### src/rtl/mioc_dram_seq.sv
// mioc_dram_seq: MIOC DRAM RAS/MUX/CAS sequencer with RAS-only refresh; `MIOC_DRAM_WAIT_EN adds WAIT_REQ_N
module mioc_dram_seq #(
  parameter int RAS_TO_MUX = 1,
  parameter int MUX_TO_CAS = 1,
  parameter int PRECHARGE  = 2,
  parameter int RFSH_RAS   = 2
) (
  input  logic B_PHI,
  input  logic RST,
  input  logic BMREQ_N,
  input  logic BRFSH_N,
  input  logic BRD_N,
  input  logic N_BWR,
  input  logic MEM_EN,
  input  logic BA7,
  input  logic BA14,
  input  logic BA15,
  output logic RAS_N,
  output logic MUX,
  output logic CAS1_N,
  output logic CAS2_N,
`ifdef MIOC_DRAM_WAIT_EN
  output logic WAIT_REQ_N,
`endif
  output logic RA7
);
  typedef enum logic [2:0] {IDLE, ROW, COL, CAS, RFSH, PRE} state_t;
  localparam logic [2:0] RAS_TO_MUX_L = 3'(RAS_TO_MUX - 1);
  localparam logic [2:0] MUX_TO_CAS_L = 3'(MUX_TO_CAS - 1);
  localparam logic [2:0] PRECHARGE_L  = 3'(PRECHARGE - 1);
  localparam logic [2:0] RFSH_RAS_L   = 3'(RFSH_RAS - 1);
  state_t state_q, state_d;
  logic ras_n_q, ras_n_d, mux_q, mux_d, cas1_n_q, cas1_n_d, cas2_n_q, cas2_n_d;
  logic bank_q, bank_d, rfsh_msb_q, rfsh_msb_d, go_pre;
  logic [2:0] cnt_q, cnt_d;
  logic [6:0] rfsh_cnt_q, rfsh_cnt_d;
`ifdef MIOC_DRAM_WAIT_EN
  logic wait_req_n_q, wait_req_n_d;
`endif
  // next-state and strobe computation; every exit to PRE is funnelled through go_pre
  always_comb begin
    state_d = state_q;
    ras_n_d = ras_n_q;
    mux_d = mux_q;
    cas1_n_d = cas1_n_q;
    cas2_n_d = cas2_n_q;
    bank_d = bank_q;
    cnt_d = cnt_q;
    rfsh_cnt_d = rfsh_cnt_q;
    rfsh_msb_d = rfsh_msb_q;
    go_pre = 1'b0;
    case (state_q)
      IDLE:
        if (!BMREQ_N && !BRFSH_N) begin
          state_d = RFSH;
          ras_n_d = 1'b0;
          cnt_d = RFSH_RAS_L;
          rfsh_cnt_d = rfsh_cnt_q + 7'd1;
          rfsh_msb_d = rfsh_msb_q ^ (&rfsh_cnt_q);
        end else if (!BMREQ_N && MEM_EN) begin
          state_d = ROW;
          ras_n_d = 1'b0;
          bank_d = BA15;
          cnt_d = RAS_TO_MUX_L;
        end
      ROW:
        if (cnt_q == 3'd0) begin
          state_d = COL;
          mux_d = 1'b1;
          cnt_d = MUX_TO_CAS_L;
        end else cnt_d = cnt_q - 3'd1;
      COL:
        if (BMREQ_N) go_pre = 1'b1;
        else if (cnt_q != 3'd0) cnt_d = cnt_q - 3'd1;
        else if (!BRD_N || !N_BWR) begin
          state_d = CAS;
          cas1_n_d = bank_q;
          cas2_n_d = !bank_q;
        end
      CAS: go_pre = BMREQ_N;
      RFSH:
        if (cnt_q != 3'd0) cnt_d = cnt_q - 3'd1;
        else go_pre = BMREQ_N;
      PRE:
        if (cnt_q == 3'd0) state_d = IDLE;
        else cnt_d = cnt_q - 3'd1;
      default: state_d = IDLE;
    endcase
    if (go_pre) begin
      state_d = PRE;
      ras_n_d = 1'b1;
      mux_d = 1'b0;
      cas1_n_d = 1'b1;
      cas2_n_d = 1'b1;
      cnt_d = PRECHARGE_L;
    end
  end
`ifdef MIOC_DRAM_WAIT_EN
  // hold off a DRAM request that arrives during precharge until the sequencer can start it
  always_comb begin
    wait_req_n_d = wait_req_n_q;
    if (state_q == PRE && !BMREQ_N && MEM_EN) wait_req_n_d = 1'b0;
    if (state_q == IDLE && state_d != IDLE) wait_req_n_d = 1'b1;
  end
  // wait request register
  always_ff @(posedge B_PHI or posedge RST)
    if (RST) wait_req_n_q <= 1'b1;
    else wait_req_n_q <= wait_req_n_d;
  assign WAIT_REQ_N = wait_req_n_q;
`endif
  // sequencer state and registered strobes; reset drops every strobe immediately
  always_ff @(posedge B_PHI or posedge RST)
    if (RST) begin
      state_q <= IDLE;
      ras_n_q <= 1'b1;
      mux_q <= 1'b0;
      cas1_n_q <= 1'b1;
      cas2_n_q <= 1'b1;
      bank_q <= 1'b0;
      cnt_q <= 3'd0;
      rfsh_cnt_q <= 7'd0;
      rfsh_msb_q <= 1'b0;
    end else begin
      state_q <= state_d;
      ras_n_q <= ras_n_d;
      mux_q <= mux_d;
      cas1_n_q <= cas1_n_d;
      cas2_n_q <= cas2_n_d;
      bank_q <= bank_d;
      cnt_q <= cnt_d;
      rfsh_cnt_q <= rfsh_cnt_d;
      rfsh_msb_q <= rfsh_msb_d;
    end
  assign RAS_N = ras_n_q;
  assign MUX = mux_q;
  assign CAS1_N = cas1_n_q;
  assign CAS2_N = cas2_n_q;
  assign RA7 = (state_q == RFSH) ? rfsh_msb_q : (mux_q ? BA14 : BA7);
endmodule
### config.mk
export PLATFORM = asap7
export DESIGN_NAME = mioc_dram_seq
export DESIGN_NICKNAME = d
export VERILOG_FILES = /design/src/rtl/mioc_dram_seq.sv
export SDC_FILE = /design/constraint.sdc
export NUM_CORES = 1
export LEC_CHECK = 0
export BUFFER_PORTS_ARGS = -buffer_cell BUFx2_ASAP7_75t_R
export CORE_MARGIN = 1
export CORE_UTILIZATION = 60
export CORNER = TC
export DETAILED_ROUTE_END_ITERATION = 10
export PLACE_DENSITY = 0.88
export SYNTH_ARGS = -nofsm -noshare
export SYNTH_HDL_FRONTEND = slang
export SYNTH_SLANG_ARGS = --single-unit
### constraint.sdc
# times in ps, capacitances in fF
create_clock -name B_PHI -period 560 [get_ports B_PHI]
set_clock_uncertainty 15 [all_clocks]
set_input_delay 56 -clock B_PHI [delete_from_list [all_inputs] [get_ports B_PHI]]
set_output_delay 56 -clock B_PHI [all_outputs]
set_load 2 [all_outputs]
### asap7_excerpts/config.mk
# From asap7/config.mk (excerpt)
# The design's config.mk overrides what is set with ?=.
export DONT_USE_CELLS          = *x1p*_ASAP7* *xp*_ASAP7*
export DONT_USE_CELLS          += SDF* ICG*
export IO_PLACER_H             ?= M4
export IO_PLACER_V             ?= M5
export PLACE_DENSITY ?= 0.60
export MIN_ROUTING_LAYER       ?= M2
export MIN_CLK_ROUTING_LAYER   ?= M4
export MAX_ROUTING_LAYER       ?= M7
### asap7_excerpts/tech.lef
# From asap7/lef/asap7_tech_1x_201209.lef (excerpt)
LAYER M2
  TYPE ROUTING ;
  DIRECTION HORIZONTAL ;
  WIDTH 0.018 ;
  PITCH 0.045 0.036 ;
END M2
LAYER M3
  TYPE ROUTING ;
  DIRECTION VERTICAL ;
  PITCH 0.036 ;
  WIDTH 0.018 ;
END M3
LAYER M4
  TYPE ROUTING ;
  DIRECTION HORIZONTAL ;
  PITCH 0.048 ;
  WIDTH 0.024 ;
END M4
LAYER M5
  TYPE ROUTING ;
  DIRECTION VERTICAL ;
  PITCH 0.048 ;
  WIDTH 0.024 ;
END M5
LAYER M6
  TYPE ROUTING ;
  DIRECTION HORIZONTAL ;
  PITCH 0.064 ;
  WIDTH 0.032 ;
END M6
LAYER M7
  TYPE ROUTING ;
  DIRECTION VERTICAL ;
  PITCH 0.064 ;
  WIDTH 0.032 ;
  TYPE ROUTING ;
  DIRECTION VERTICAL ;
END M7
# From asap7/lef/asap7sc7p5t_28_R_1x_220121a.lef (excerpt)
SITE asap7sc7p5t
  CLASS CORE ;
  SIZE 0.054 BY 0.270 ;
END asap7sc7p5t
### asap7_excerpts/setRC.tcl
# From asap7/setRC.tcl (excerpt)
# kohm/um and fF/um, for estimates until the routed wires are extracted.
set_layer_rc -layer M2 -resistance 4.62311E-02 -capacitance 1.84542E-01
set_layer_rc -layer M3 -resistance 3.63251E-02 -capacitance 1.53955E-01
set_layer_rc -layer M4 -resistance 2.03083E-02 -capacitance 1.89434E-01
set_layer_rc -layer M5 -resistance 1.93005E-02 -capacitance 1.71593E-01
set_layer_rc -layer M6 -resistance 1.18619E-02 -capacitance 1.76146E-01
set_layer_rc -layer M7 -resistance 1.25311E-02 -capacitance 1.47030E-01
set_wire_rc -signal -resistance 3.23151E-02 -capacitance 1.73323E-01
set_wire_rc -clock -resistance 5.13971E-02 -capacitance 1.44549E-01
### asap7_excerpts/cells.lib
/* Excerpt of the cell library that the flow read, with its values unchanged. It holds, for a
   selection of cell families, the type with the most instances after synthesis of run 1. It also
   covers part of the worst setup path after layout of run 1. Some of that path's arcs have their
   delay table, in full. Where several tables fit an arc's edges, the slowest sets its delay; tables
   that set no delay on this path are left out. All files have the units and conditions of the
   first. Everything else is left out. */
/* asap7/lib/NLDM/asap7sc7p5t_AO_RVT_TT_nldm_211120.lib.gz */
library (asap7sc7p5t_AO_RVT_TT_nldm_211120) {
  delay_model : table_lookup;
  capacitive_load_unit (1,ff);
  leakage_power_unit : "1pW";
  time_unit : "1ps";
  voltage_unit : "1V";
  input_threshold_pct_fall : 50;
  input_threshold_pct_rise : 50;
  nom_temperature : 25;
  nom_voltage : 0.7;
  output_threshold_pct_fall : 50;
  output_threshold_pct_rise : 50;
  slew_lower_threshold_pct_fall : 10;
  slew_lower_threshold_pct_rise : 10;
  slew_upper_threshold_pct_fall : 90;
  slew_upper_threshold_pct_rise : 90;
  operating_conditions (PVT_0P7V_25C) {
    process : 1;
    temperature : 25;
    voltage : 0.7;
  }
  lu_table_template (delay_template_7x7_x1) {
    variable_1 : input_net_transition;
    variable_2 : total_output_net_capacitance;
  }
  cell (AO21x1_ASAP7_75t_R) {
    area : 0.08748;
    leakage_power () {
      value : 121.333;
    }
    pin (Y) {
      direction : output;
      function : "(A1 * A2) + (B)";
      max_capacitance : 46.08;
      timing () {
        related_pin : "B";
        timing_sense : positive_unate;
        timing_type : combinational;
        when : "(!A1 * A2)";
        cell_fall (delay_template_7x7_x1) {
          index_1 ("5, 10, 20, 40, 80, 160, 320");
          index_2 ("0.72, 1.44, 2.88, 5.76, 11.52, 23.04, 46.08");
          values ( \
            "20.81, 23.8612, 29.1279, 38.7999, 57.5879, 94.9455, 169.559", \
            "22.0584, 25.1099, 30.3734, 40.0511, 58.8442, 96.2096, 170.819", \
            "24.6174, 27.6486, 32.9208, 42.6057, 61.4042, 98.7667, 173.379", \
            "28.9417, 32.0751, 37.433, 47.1668, 65.987, 103.329, 177.942", \
            "35.149, 38.4277, 43.9538, 53.8348, 72.8262, 110.203, 184.794", \
            "44.1108, 47.6239, 53.3742, 63.4855, 82.4563, 120.003, 194.66", \
            "57.3373, 61.3034, 67.5283, 77.9373, 96.9572, 134.506, 209.271" \
          );
        }
      }
    }
    pin (A1) {
      direction : input;
      capacitance : 0.556025;
    }
    pin (A2) {
      direction : input;
      capacitance : 0.57002;
    }
    pin (B) {
      direction : input;
      capacitance : 0.570737;
    }
  }
}
/* asap7/lib/NLDM/asap7sc7p5t_INVBUF_RVT_TT_nldm_220122.lib.gz */
library (asap7sc7p5t_INVBUF_RVT_TT_nldm_211120) {
  cell (INVx1_ASAP7_75t_R) {
    area : 0.04374;
    leakage_power () {
      value : 51.1588;
    }
    pin (Y) {
      direction : output;
      function : "!A";
      max_capacitance : 46.08;
    }
    pin (A) {
      direction : input;
      capacitance : 0.619928;
    }
  }
}
/* asap7/lib/NLDM/asap7sc7p5t_SEQ_RVT_TT_nldm_220123.lib */
library (asap7sc7p5t_SEQ_RVT_TT_nldm_220123) {
  cell (DFFASRHQNx1_ASAP7_75t_R) {
    area : 0.37908;
    leakage_power () {
      value : 288.555;
    }
    pin (QN) {
      direction : output;
      function : "IQN";
      max_capacitance : 46.08;
    }
    pin (CLK) {
      direction : input;
      capacitance : 0.462899;
    }
    pin (D) {
      direction : input;
      capacitance : 0.561679;
    }
    pin (RESETN) {
      direction : input;
      capacitance : 0.73979;
    }
    pin (SETN) {
      direction : input;
      capacitance : 1.07945;
    }
    ff (IQN,IQNN) {
      clear : "!SETN";
      clocked_on : "CLK";
      next_state : "!D";
      preset : "!RESETN";
    }
  }
}
/* asap7/lib/NLDM/asap7sc7p5t_SIMPLE_RVT_TT_nldm_211120.lib.gz */
library (asap7sc7p5t_SIMPLE_RVT_TT_nldm_211120) {
  lu_table_template (delay_template_7x7_x1) {
    variable_1 : input_net_transition;
    variable_2 : total_output_net_capacitance;
  }
  cell (NOR2x1_ASAP7_75t_R) {
    area : 0.08748;
    pin (Y) {
      direction : output;
      function : "(!A * !B)";
      max_capacitance : 46.08;
      timing () {
        related_pin : "B";
        timing_sense : negative_unate;
        timing_type : combinational;
        cell_fall (delay_template_7x7_x1) {
          index_1 ("5, 10, 20, 40, 80, 160, 320");
          index_2 ("0.72, 1.44, 2.88, 5.76, 11.52, 23.04, 46.08");
          values ( \
            "7.43746, 9.9339, 14.7059, 24.0768, 42.7838, 80.1094, 154.764", \
            "9.06089, 11.5417, 16.4448, 25.7787, 44.5342, 81.8424, 156.466", \
            "11.6821, 14.8341, 19.867, 29.299, 48.0189, 85.2409, 159.968", \
            "15.2783, 19.5744, 26.2043, 36.3938, 55.0684, 92.5107, 166.811", \
            "20.1884, 25.9605, 35.1044, 48.7026, 69.7167, 107.044, 181.205", \
            "26.9752, 34.8514, 47.2917, 66.0905, 94.0984, 135.964, 210.14", \
            "36.3657, 47.0843, 63.6853, 89.4632, 127.108, 184.665, 268.804" \
          );
        }
      }
    }
    pin (A) {
      direction : input;
      capacitance : 1.00136;
    }
    pin (B) {
      direction : input;
      capacitance : 1.01718;
    }
  }
}
======== After elaboration in Yosys (flattened, before gate mapping) ========
Cells that the tools add are included.
operators by class
  add/sub/neg operators ................... 2
  equality and inequality tests ........... 15
  mux-type cells .......................... 39
  bitwise operators ....................... 2
  reduce and logical (&&, ||, !) cells .... 27
operator list
  operator               number
  $mux W3                15
  $pmux W3 S5            2
  $mux W1                21
  $ne A3 B3 Y1 const B   6
  $reduce_and A7 Y1      2
  $reduce_bool A2 Y1     5
  $reduce_and A4 Y1      2
  $add A7 B1 Y7 const B  1
  $eq A3 B2 Y1 const B   2
  $eq A3 B3 Y1 const B   2
  $logic_not A3 Y1       2
  $reduce_and A2 Y1      3
  $reduce_bool A3 Y1     2
  $reduce_bool A6 Y1     1
  $logic_not A1 Y1       5
  $ne A2 B1 Y1 const B   2
  $ne A4 B4 Y1 const B   1
  $eq A3 B1 Y1 const B   1
  $pmux W1 S3            1
  $reduce_and A3 Y1      1
  $sub A3 B1 Y3 const B  1
  $logic_and A1 B1 Y1    2
  $ne A2 B2 Y1 const B   1
  $reduce_or A2 Y1       1
  3 further kinds        3
word-level totals
  flip-flop bits (word level) ............. 19
  output and inout bits ................... 5
  logic and storage cells ................. 94

======== Longest topological paths before layout ========
Gate-level depths: netlist of run 1.
  depth after elaboration ................. 7
  gate-level depth with buffers ........... 6
  gate-level depth less buffers ........... 5

======== Worst setup path before layout of run 1 ========
Ideal clock, no wire load.
  path kind ............................... register to register
  start point ............................. register state_q[2]
  end point ............................... register rfsh_msb_q
  setup time .............................. 18.9 ps
  data arrival time ....................... 265.0 ps
  required time ........................... 526.1 ps
  setup slack ............................. 261.1 ps
  stages on the path, launching flop included .. 6
  path buffers ............................ 0
  clock period less this slack ............ 298.9 ps
  cells stage by stage .................... DFFASRHQNx1 NAND3x2 OR4x1 OR4x1 OR3x1 XOR2x2
on the way
  longest elaborated chain between the ends .. 2
RTL lines
  item                                line  source
  from (decl)                         32    state_t state_q, state_d;
  from (signal assigned)              124   state_q <= state_d;
  $logic_not A3 Y1                    52    case (state_q)
  $reduce_and A2 Y1 (no source line)  --
  to (signal assigned)                132   rfsh_msb_q <= rfsh_msb_d;
  to (decl)                           34    logic bank_q, bank_d, rfsh_msb_q, rfsh_msb_d, go_pre;
No other way between the ends.
A chain may end at the register's enable or synchronous reset.

======== Worst setup path after layout of run 1 ========
  start point ............................. register state_q[1]
  end point ............................... output port RA7
on the way
  longest elaborated chain between the ends .. 2
RTL lines
  item          line  source
  $eq A3 B3 Y1  138   assign RA7 = (state_q == RFSH) ? rfsh_msb_q : (mux_q ? BA14 : BA7);
  $mux W1       138
  to (decl)     25    output logic RA7
No other way between the ends.

======== The excerpt's cells in the synthesized netlist of run 1 ========
cells by type
  cell              number  area (um^2)
  DFFASRHQNx1       19      7.203
  INVx1             14      0.612
  AO21x1            11      0.962
  NOR2x1            4       0.350
  other types (26)  81      8.748
  all cells         129     17.875

======== Worst setup path after layout of run 1, arc by arc ========
Loads are pin plus wire capacitance. Wire resistance can move a delay away from a plain table lookup.
launch
  path kind ............................... register to output
  clock arrival at the launching flip-flop .. 45.6 ps
arc by arc
  cell         arc        transitions   wire delay to the input (ps)  input slew (ps)  fanout  load capacitance (fF)  arc delay (ps)  arrival at the output (ps)
  DFFASRHQNx1  CLK -> QN  rise -> fall  0.0                           31.8             16      15.24                  122.1           167.7
  NAND2x1      A -> Y     fall -> rise  2.3                           123.1            3       1.71                   44.0            214.1
  OR2x2        B -> Y     rise -> rise  0.1                           45.5             2       1.71                   30.2            244.4
  NOR2x1       B -> Y     rise -> fall  0.1                           15.9             1       0.63                   10.2            254.7
  AO21x1       B -> Y     fall -> fall  0.0                           15.3             1       0.55                   22.7            277.5
  BUFx2        A -> Y     fall -> fall  0.0                           8.7              1       2.13                   21.1            298.6
end of the path
  data arrival time ....................... 298.8 ps
  required time ........................... 489.0 ps
  setup slack ............................. 190.2 ps

==> impl_metrics.json, run 1 <==
{
  "final_cells": 197,
  "rr_worst_depth": 5,
  "place_congestion": 0.488,
  "post_cts_resize_count": 0,
  "grt_pass1_vias": 1101,
  "r2r_setup_slack_ps": 198,
  "wl_per_cell_um": 1.52,
  "syn_inst": 129,
  "grt_overflow": 0,
  "drc_errors": 0,
  "crit_arrival_ps": 299,
  "holdCritPathClass": "in -> reg",
  "drive_gt1_share_pct": 32.1,
  "wl_m4_um": 27,
  "ys_seq_elements": 19,
  "cap_viol_max_count": 0,
  "yosysSeqAreaShare_pct": 40.3,
  "fin_crit_ps": 370,
  "portBuffers": 14,
  "worstReg2RegEnd": "rfsh_msb_q$_DFFE_PP0P_",
  "startpoint_type": "flip-flop",
  "clkPwrFrac_pct": 7.5,
  "switching_share_pct": 41.6,
  "cts_tree": "built",
  "final_cell_mix": "19 x DFFASRHQNx1, 19 x TIEHIx1, 18 x BUFx2, 14 x INVx1, 11 x AO21x1",
  "nets": 170,
  "dp_hpwl_um": 240,
  "placed_cells": 193,
  "timing.fmax_ghz": 2.70,
  "dr.pass1.iters": 2,
  "worstSetupEndpoint": "RA7",
  "fin_tns_setup_ps": 0,
  "grt_pass1_wl_um": 505,
  "r2r_start": "state_q[1]$_DFFE_PP0P_",
  "rsz0062_at_grt": "false",
  "htreeDepth": 1,
  "clk_pin_slew_ps": 32,
  "cts_setup_buffers": 0,
  "die_area_um2": 55.6,
  "core_area_um2": 27.7,
  "cp.required_ps": 489,
  "ff_latch_area_um2": 7.20,
  "grt_max_degree": 20,
  "cellInternalPower_w": 0.000151,
  "cts_max_path_buffers": 2,
  "cp-startpoint": "state_q[1]$_DFFE_PP0P_",
  "via_per_inst": 6.30,
  "fillers": 147,
  "worst_slew_pin_slew_ps": 166,
  "routed_wl_um": 299,
  "rows": 19,
  "max_slew_margin_pct": 48.2,
  "initial_core_util_pct": 64.5,
  "die_w_um": 7.46,
  "power_density_nw_per_um2": 12600,
  "drv_slew": 0,
  "worst-path-max-fanout": 16,
  "ir_drop_mv": 5.06,
  "p_leak_nw": 13.2,
  "num_vias": 1241,
  "cts.sink_count": 19,
  "finalSetupViolCount": 0,
  "synth.distinct_cells": 30,
  "postSynthAreaPerCell_um2": 0.139,
  "wl_m3_um": 156,
  "area_growth_pct": 15.2,
  "fp.dieH_um": 7.46,
  "wl_m2_um": 109,
  "cts_inserted_buffers": 3,
  "syn_area_um2": 17.9,
  "cts_root_buf": "BUFx2",
  "io_pins": 15,
  "combPwrFrac_pct": 53.8,
  "endpoint_kind": "output pin",
  "grt_usage_pct": 6.81,
  "drt_iter0_drc": 17,
  "switchingPower_w": 0.000108,
  "status": "complete, no violations",
  "final_antenna_net_count": 0,
  "pwr-share-seq_pct": 38.7,
  "worstSetupPathType": "reg -> out",
  "hold_viol": 0,
  "ctsHoldBuffers": 0,
  "multi_input_area_um2": 9.52,
  "post-route-period-util_pct": 66.0,
  "ys_warn_count": 1,
  "clkLatencyLatePin_ps": 46,
  "n_antenna_cell": 0
}
## registers in the layout, indices dropped and copies added, names as in the netlist
name	count
cnt_q	3
bank_q	1
CAS1_N	1
MUX	1
rfsh_cnt_q	7
state_q	3
RAS_N	1
rfsh_msb_q	1
CAS2_N	1
## power by group through the flow
stage | Combinational (W) | Sequential (W) | Clock, W
global placement | 0.000137 | 0.000100 | 0
CTS | 0.000139 | 0.000100 | 0.0000194
finish | 0.000139 | 0.000100 | 0.0000194
global route | 0.000145 | 0.000102 | 0.0000206
detailed placement | 0.000139 | 0.000101 | 0
floorplan | 0.000144 | 0.0000824 | 0
## critical path, stage by stage (launching register included)
cell and delay (ps):
DFFASRHQNx1 122, NAND2x1 44, OR2x2 30, NOR2x1 10, AO21x1 23, BUFx2 21
## cell type report
| type | instances | area share (%) |
|---|---|---|
| clock buffers | 4 | 1.42 |
| inverters | 14 | 2.97 |
| repair buffers | 14 | 4.96 |
| well taps | 38 | 5.38 |
| tie cells | 19 | 4.04 |
| multi-input cells | 89 | 46.2 |
| flip-flops and latches | 19 | 35.0 |
## metrics by stage
step / hold WS (ps) / instance area [um2] / setup slack, ps / power, W / utilization (%)
finish: 26.7 / 20.6 / 190 / 0.000259 / 74.3
CTS: 27.2 / 20.6 / 192 / 0.000259 / 74.3
detailed placement: 43.2 / 20.3 / 208 / 0.000240 / 73.3
global route: 25.7 / 20.6 / 180 / 0.000268 / 74.3
global placement: 42.9 / 20.3 / 213 / 0.000237 / 73.3
floorplan: 40.0 / 18.7 / 261 / 0.000226 / -
## metal layers
metal  global-route usage (%)  up-vias  part of all wire [%]
M7                          0        -                     0
M6                          0        0                     0
M5                       2.07        0                   2.3
M4                       1.88       12                   9.0
M3                       13.7       66                    52
M2                       15.7      681                    36
M1                          -      482                     -
## cells by family (layout without fill, tap and decap cells)
logic type	Yosys count	count (layout)	share of synthesized area (%)
other	1	19	0.245
flip-flops	19	19	40.3
XOR/XNOR	6	6	5.38
buffers and inverters	20	32	6.20
AO/OA/AOI/OAI	34	34	21.8
AND/OR/NAND/NOR	49	49	26.1
## synthesized netlist by cell type (all sizes together)
master	n	area (um2)
DFFASRHQN	19	7.20
OAI21	5	0.583
XOR2	5	0.802
OR2	6	0.525
INV	14	0.612
AOI22	1	0.146
OA222	1	0.175
NOR2	4	0.350
OR5	1	0.117
OA22	1	0.146
AOI21	2	0.233
OA211	3	0.350
AND2	9	0.787
OR4	2	0.204
AO31	1	0.233
NAND2	8	0.700
AO32	1	0.117
XNOR2	1	0.160
TIEHI	1	0.0437
AO21	11	0.962
NAND3	2	0.452
OR3	9	0.787
AND4	3	0.306
AND3	5	0.437
OAI22	3	0.437
BUF	6	0.496
OA21	5	0.510
## worst min-delay path by stage
stage | start | endpoint | slack (ps) | depth (start not counted)
after global placement | RAS_N$_DFFE_PP1P_ | RAS_N$_DFFE_PP1P_ | 43 | 1
after CTS | MEM_EN | RAS_N$_DFFE_PP1P_ | 27 | 3
final | MEM_EN | RAS_N$_DFFE_PP1P_ | 27 | 3
after floorplan | RAS_N$_DFFE_PP1P_ | RAS_N$_DFFE_PP1P_ | 40 | 1
after detailed placement | RAS_N$_DFFE_PP1P_ | RAS_N$_DFFE_PP1P_ | 43 | 1
after global routing | MEM_EN | RAS_N$_DFFE_PP1P_ | 26 | 3
Note: power is estimated with default switching activity, not from simulation.
==> run 2, diff against run 1 <==
--- a/config.mk
+++ b/config.mk
@@ -5,12 +5,13 @@
 export SDC_FILE = /design/constraint.sdc
 export NUM_CORES = 1
 export LEC_CHECK = 0
+export ABC_AREA = 1
 export BUFFER_PORTS_ARGS = -buffer_cell BUFx2_ASAP7_75t_R
 export CORE_MARGIN = 1
-export CORE_UTILIZATION = 60
+export CORE_UTILIZATION = 53
 export CORNER = TC
 export DETAILED_ROUTE_END_ITERATION = 10
-export PLACE_DENSITY = 0.88
+export PLACE_DENSITY = 0.82
 export SYNTH_ARGS = -nofsm -noshare
 export SYNTH_HDL_FRONTEND = slang
 export SYNTH_SLANG_ARGS = --single-unit
==> constraint.sdc (replaced) <==
# times in ps, capacitances in fF
create_clock -name B_PHI -period 320 [get_ports B_PHI]
set_clock_uncertainty 15 [all_clocks]
set_input_delay 32 -clock B_PHI [delete_from_list [all_inputs] [get_ports B_PHI]]
set_output_delay 32 -clock B_PHI [all_outputs]
set_load 2 [all_outputs]
==> run 2 against run 1 <==
  * Combinational power increased by 130%
  * Count of clock-buffer cells in the layout stayed put
  * Critical path depth shrank 1
  * Final area up 14%
  * Highest routed layer unchanged
  * Via count up 5.3%
  * Sequential cell count stayed put
  * First-iteration DRC count fell by 24%
  * Hold slack lost 25 ps
  * Sequential power increased by 33%
  * Core utilization decreased by 9.1 points
==> impl_metrics.json, run 2 <==
{
  "dr.pass1.iters": 2,
  "postSynthAreaPerCell_um2": 0.137,
  "ys_top_cells_by_count": "20 x INVx1, 19 x DFFASRHQNx1, 17 x NAND2x1",
  "wl_per_cell_um": 1.34,
  "syn_inst": 143,
  "cts_max_path_buffers": 2,
  "place_congestion": 0.497,
  "die_w_um": 8.09,
  "rsz0062_at_grt": "false",
  "rows": 22,
  "cap_viol_max_count": 0,
  "portBuffers": 14,
  "cp.required_ps": 273,
  "num_vias": 1307,
  "dp_hpwl_um": 255,
  "hold_viol": 0,
  "synthFlopType": "DFFASRHQNx1",
  "finalSetupViolCount": 0,
  "power_density_nw_per_um2": 21100,
  "endpoint_kind": "output pin",
  "worstSetupPathType": "reg -> out",
  "synth.distinct_cells": 23,
  "final_cell_mix": "20 x INVx1, 20 x BUFx2, 19 x DFFASRHQNx1, 19 x TIEHIx1, 17 x NAND2x1",
  "cts.sink_count": 19,
  "via_per_inst": 5.68,
  "drc_errors": 0,
  "drv_slew": 0,
  "status": "complete, no violations",
  "slowest_delay_ps": 96,
  "startpoint_type": "flip-flop",
  "largest_reg_flops": 7,
  "io_pins": 15,
  "yosys-top-cells-area": "DFFASRHQNx1 37%, NAND2x1 7.6%, OAI21x1 7.1%, NOR2x1 6.7%, AOI21x1 4.8%",
  "fillers": 194,
  "cp_slowest_cell": "DFFASRHQNx1",
  "ys_seq_elements": 19,
  "grt_pass1_wl_um": 547,
  "fin_crit_ps": 306,
  "drt_iter0_drc": 13,
  "cp-startpoint": "state_q[0]$_DFFE_PP0P_",
  "ir_drop_mv": 5.26,
  "post-route-period-util_pct": 95.6,
  "fp.dieH_um": 8.09,
  "nets": 197,
  "grt_pass1_vias": 1286,
  "rr_worst_depth": 7,
  "multi_input_area_um2": 10.8,
  "yosysTopAreaCellShare_pct": 36.7,
  "grt_max_degree": 12,
  "cts_root_buf": "BUFx2",
  "timing.fmax_ghz": 3.27,
  "area_growth_pct": 19.3,
  "clk_pin_slew_ps": 34,
  "ff_latch_area_um2": 7.20,
  "n_antenna_cell": 0,
  "die_area_um2": 65.4,
  "ys_warn_count": 1,
  "regMostFlops": "rfsh_cnt_q",
  "synth.most_common_cell": "INVx1",
  "final_antenna_net_count": 0,
  "htreeDepth": 1,
  "drive_gt1_share_pct": 29.6,
  "syn_area_um2": 19.6,
  "place_ws_ps": 28.5,
  "setup_slack_ps": 14.2,
  "r2r_start": "state_q[0]$_DFFE_PP0P_",
  "max_slew_margin_pct": 68.8,
  "path_cells": "NAND3x1 -> NOR2x1 -> AO21x1 -> BUFx2",
  "worst_slew_pin_slew_ps": 99.8,
  "top_regs": "rfsh_cnt_q (7), cnt_q (3), state_q (3)",
  "cts_tree": "built",
  "synth_top_cell_by_area": "DFFASRHQNx1",
  "grt_usage_pct": 6.28,
  "r2r_setup_slack_ps": 27,
  "crit_arrival_ps": 259,
  "yosysSeqAreaShare_pct": 36.7,
  "final_util_pct": 65.2,
  "worst-path-max-fanout": 5,
  "cts_inserted_buffers": 3,
  "whs_ps": 1.46,
  "synth_async_sr_flop_share_pct": 100,
  "core_area_um2": 35.9,
  "p_leak_nw": 15.0,
  "grt_overflow": 0,
  "initial_core_util_pct": 54.6,
  "clkLatencyLatePin_ps": 46,
  "fin_tns_setup_ps": 0,
  "routed_wl_um": 308,
  "holdCritPathClass": "in -> async"
}
[run 2: changes by cell type in the layout (fill, tap and decap cells not counted), sizes merged, moves of 7 or more]
cell   previous run  this run
NOR2              4        19
NAND2             8        23
BUF              18        28
AO21             11         4
INV              14        23
OAI21             5        12
[run 2: final cells by class]
type	count	area share, %
inverter	23	4.55
tap	44	5.48
multi-input combinational	97	46.0
tie	19	3.55
timing repair buffer	24	7.91
sequential	19	30.8
clock buffer	4	1.81
[run 2: metal layers]
metal,track usage [%],routed length (um),vias to the layer above
M7,0,0,-
M6,0,0,0
M5,1.98,7,0
M4,1.51,20,10
M3,13.0,156,60
M2,14.0,123,722
M1,-,-,515
[run 2: critical path: cells and delay by family, from the launching register on]
kind | cells | cell delay (ps)
buffers and inverters | 1 | 21
DFF | 1 | 96
AOI/OAI and AO/OA | 1 | 23
and+or+nand+nor | 2 | 70
[run 2: path summary, 6_finish.rpt]
| check | to |
|---|---|
| min in group B_PHI | bank_q$_DFFE_PP0P_ |
| max in group asynchronous | bank_q$_DFFE_PP0P_ |
| min | rfsh_msb_q$_DFFE_PP0P_ |
| max reg2reg | cnt_q[1]$_DFFE_PP0P_ |
| min reg2reg | rfsh_cnt_q[1]$_DFFE_PP0P_ |
| max | RA7 |
[run 2: repair_timing]
action                                  4_1_cts  5_1_grt
setup buffers                                 3        2
endpoints found under the setup margin        1        1
gates resized for setup                       0        0
endpoints found under the hold margin        11        0
hold buffers                                  3        0
gates cloned                                  0        0
[run 2: cells by family (layout without fill, tap and decap cells)]
| group | count (synthesis) | in the layout | synth area share (%) |
|---|---|---|---|
| flip-flops | 19 | 19 | 36.7 |
| other | 1 | 19 | 0.223 |
| AND/OR/NAND/NOR | 61 | 61 | 32.8 |
| buffers and inverters | 26 | 51 | 8.25 |
| XOR/XNOR | 7 | 7 | 5.72 |
| AO/OA/AOI/OAI | 29 | 29 | 16.3 |
[run 2: power breakdown]
part / internal [W] / total [W] / switching, W
Clock: 0.0000228 / 0.0000447 / 0.0000220
Sequential: 0.000106 / 0.000133 / 0.0000273
Combinational: 0.000128 / 0.000317 / 0.000189
Total: 0.000257 / 0.000495 / 0.000238
[run 2: stage by stage]
step           total power (W)  cells  cell area, um2
6_report              0.000495    230            23.4
5_1_grt               0.000515    230            23.4
4_1_cts               0.000491    228            23.2
3_5_place_dp          0.000439    218            22.3
3_3_place_gp          0.000434    218            22.3
2_1_floorplan         0.000419    161            20.4
==> run 3, diff against run 2 <==
--- a/config.mk
+++ b/config.mk
@@ -12,6 +12,7 @@
 export CORNER = TC
 export DETAILED_ROUTE_END_ITERATION = 10
 export PLACE_DENSITY = 0.82
+export REMOVE_ABC_BUFFERS = 1
 export SYNTH_ARGS = -nofsm -noshare
 export SYNTH_HDL_FRONTEND = slang
 export SYNTH_SLANG_ARGS = --single-unit
==> run 3 against run 2 <==
  * Via count shrank 5.0%
  * Hold slack better by 2.5 ps
  * First-iteration DRC count rose by 38%
  * Non-clock buffer count decreased by 2
  * Sequential cell count stayed put
  * Critical endpoint unchanged
  * Highest routed layer unchanged
==> impl_metrics.json, run 3 (synthesis gave the netlist of run 2 again) <==
{
  "final_cell_mix": "20 x INVx1, 20 x BUFx2, 19 x DFFASRHQNx1, 19 x TIEHIx1, 17 x NAND2x1",
  "core_area_um2": 35.9,
  "nets": 195,
  "switching_share_pct": 48.6,
  "grt_max_degree": 12,
  "cts_root_buf": "BUFx2",
  "routed_wl_um": 304,
  "initial_core_util_pct": 54.6,
  "pwr-share-seq_pct": 26.9,
  "rr_worst_depth": 7,
  "n_antenna_cell": 0,
  "drv_slew": 0,
  "dr.pass1.iters": 3,
  "grt_pass1_wl_um": 540,
  "cellInternalPower_w": 0.000253,
  "rows": 22,
  "fp.dieH_um": 8.09,
  "placed_cell_area_um2": 22.4,
  "die_w_um": 8.09,
  "worstSetupPathType": "reg -> out",
  "power_density_nw_per_um2": 21100,
  "top_regs": "rfsh_cnt_q (7), cnt_q (3), state_q (3)",
  "drc_errors": 0,
  "startpoint_type": "flip-flop",
  "status": "complete, no violations",
  "cp.required_ps": 273,
  "combPwrFrac_pct": 63.8,
  "endpoint_kind": "output pin",
  "cts_tree": "built",
  "worst-path-max-fanout": 5,
  "drive_gt1_share_pct": 28.8,
  "clkPwrFrac_pct": 9.3,
  "io_pins": 15,
  "num_vias": 1241,
  "ff_latch_area_um2": 7.20,
  "fin_crit_ps": 302,
  "grt_overflow": 0,
  "worstReg2RegEnd": "cnt_q[1]$_DFFE_PP0P_",
  "cts_max_path_buffers": 2,
  "timing.fmax_ghz": 3.31,
  "stdcell_area_um2": 23.2,
  "holdCritPathClass": "in -> reg",
  "finalSetupViolCount": 0,
  "post-route-period-util_pct": 94.4,
  "wl_m3_um": 142,
  "via_per_inst": 5.44,
  "cts_inserted_buffers": 3,
  "r2r_start": "cnt_q[0]$_DFFE_PP0P_",
  "fin_tns_setup_ps": 0,
  "whs_endpoint": "bank_q$_DFFE_PP0P_",
  "regMostFlops": "rfsh_cnt_q",
  "r2r_setup_slack_ps": 33,
  "drt_iter0_drc": 18,
  "worst_slew_pin_slew_ps": 111,
  "portBuffers": 14,
  "place_congestion": 0.513,
  "grt_usage_pct": 6.34,
  "wl_per_cell_um": 1.33,
  "cts.sink_count": 19,
  "cap_viol_max_count": 0,
  "ir_drop_mv": 5.47,
  "final_antenna_net_count": 0,
  "clkLatencyLatePin_ps": 47,
  "rsz0062_at_grt": "false",
  "htreeDepth": 1,
  "fillers": 180,
  "die_area_um2": 65.4,
  "hold_viol": 0,
  "p_leak_nw": 14.8,
  "crit_arrival_ps": 255,
  "hp-start": "BA15",
  "multi_input_area_um2": 10.8,
  "switchingPower_w": 0.000239,
  "wl_m4_um": 22,
  "max_slew_margin_pct": 65.3,
  "largest_reg_flops": 7,
  "grt_pass1_vias": 1212,
  "hold_path_depth": 3,
  "dp_hpwl_um": 246,
  "area_growth_pct": 18.4,
  "clk_pin_slew_ps": 35,
  "wl_m2_um": 130
}
==> run 3: per-layer routing <==
layer	vias up	part of all wire (%)	global-route usage, %
M7	-	0	0
M6	0	0	0
M5	0	3.0	2.05
M4	9	7.2	1.26
M3	49	47	11.8
M2	672	43	15.9
M1	511	-	-
==> run 3: worst max-delay path by stage <==
stage                           start                    to  slack [ps]  cells past startpoint
2_1_floorplan  state_q[1]$_DFFE_PP0P_  cnt_q[1]$_DFFE_PP0P_          33                      7
3_3_place_gp     cnt_q[0]$_DFFE_PP0P_  cnt_q[1]$_DFFE_PP0P_          42                      7
3_5_place_dp     cnt_q[0]$_DFFE_PP0P_  cnt_q[1]$_DFFE_PP0P_          35                      7
4_1_cts        state_q[1]$_DFFE_PP0P_                   RA7           6                      5
5_1_grt        state_q[0]$_DFFE_PP0P_                   RA7           7                      4
6_report       state_q[0]$_DFFE_PP0P_                   RA7          18                      4
==> run 3: what timing repair did <==
item                                    CTS  global route
endpoints found under the hold margin     9             0
setup buffers                             0             2
endpoints found under the setup margin    0             1
gates resized for setup                   0             0
hold buffers                              3             0
==> run 3: stage by stage <==
stage | setup WS (ps) | total power (W) | hold WS [ps] | utilization, % | cells
after floorplan | 32.5 | 0.000400 | 23.3 | - | 158
after global placement | 42.1 | 0.000437 | 43.7 | 62.4 | 219
after detailed placement | 35.4 | 0.000441 | 44.1 | 62.4 | 219
after CTS | 6.22 | 0.000488 | 3.03 | 64.2 | 226
after global routing | 6.75 | 0.000512 | 3.23 | 64.7 | 228
final | 17.9 | 0.000491 | 3.91 | 64.7 | 228
==> run 3: power by group through the flow <==
stage	Clock [W]	Sequential, W	Combinational (W)
finish	0.0000459	0.000132	0.000313
global route	0.0000480	0.000134	0.000330
CTS	0.0000467	0.000135	0.000306
detailed placement	0	0.000137	0.000304
global placement	0	0.000136	0.000301
floorplan	0	0.000143	0.000257
==> run 3: worst max-delay path, cell delays in order (launching register included) <==
cell and delay (ps):
DFFASRHQNx1 95, NAND3x1 52, NOR2x1 17, AO21x1 23, BUFx2 21
==> run 3: area by class of cell <==
cell class	count	share of cell area, %
sequential	19	31.0
inverter	23	4.58
tie	19	3.58
timing repair buffer	22	7.21
clock buffer	4	1.82
tap	44	5.52
multi-input combinational	97	46.3
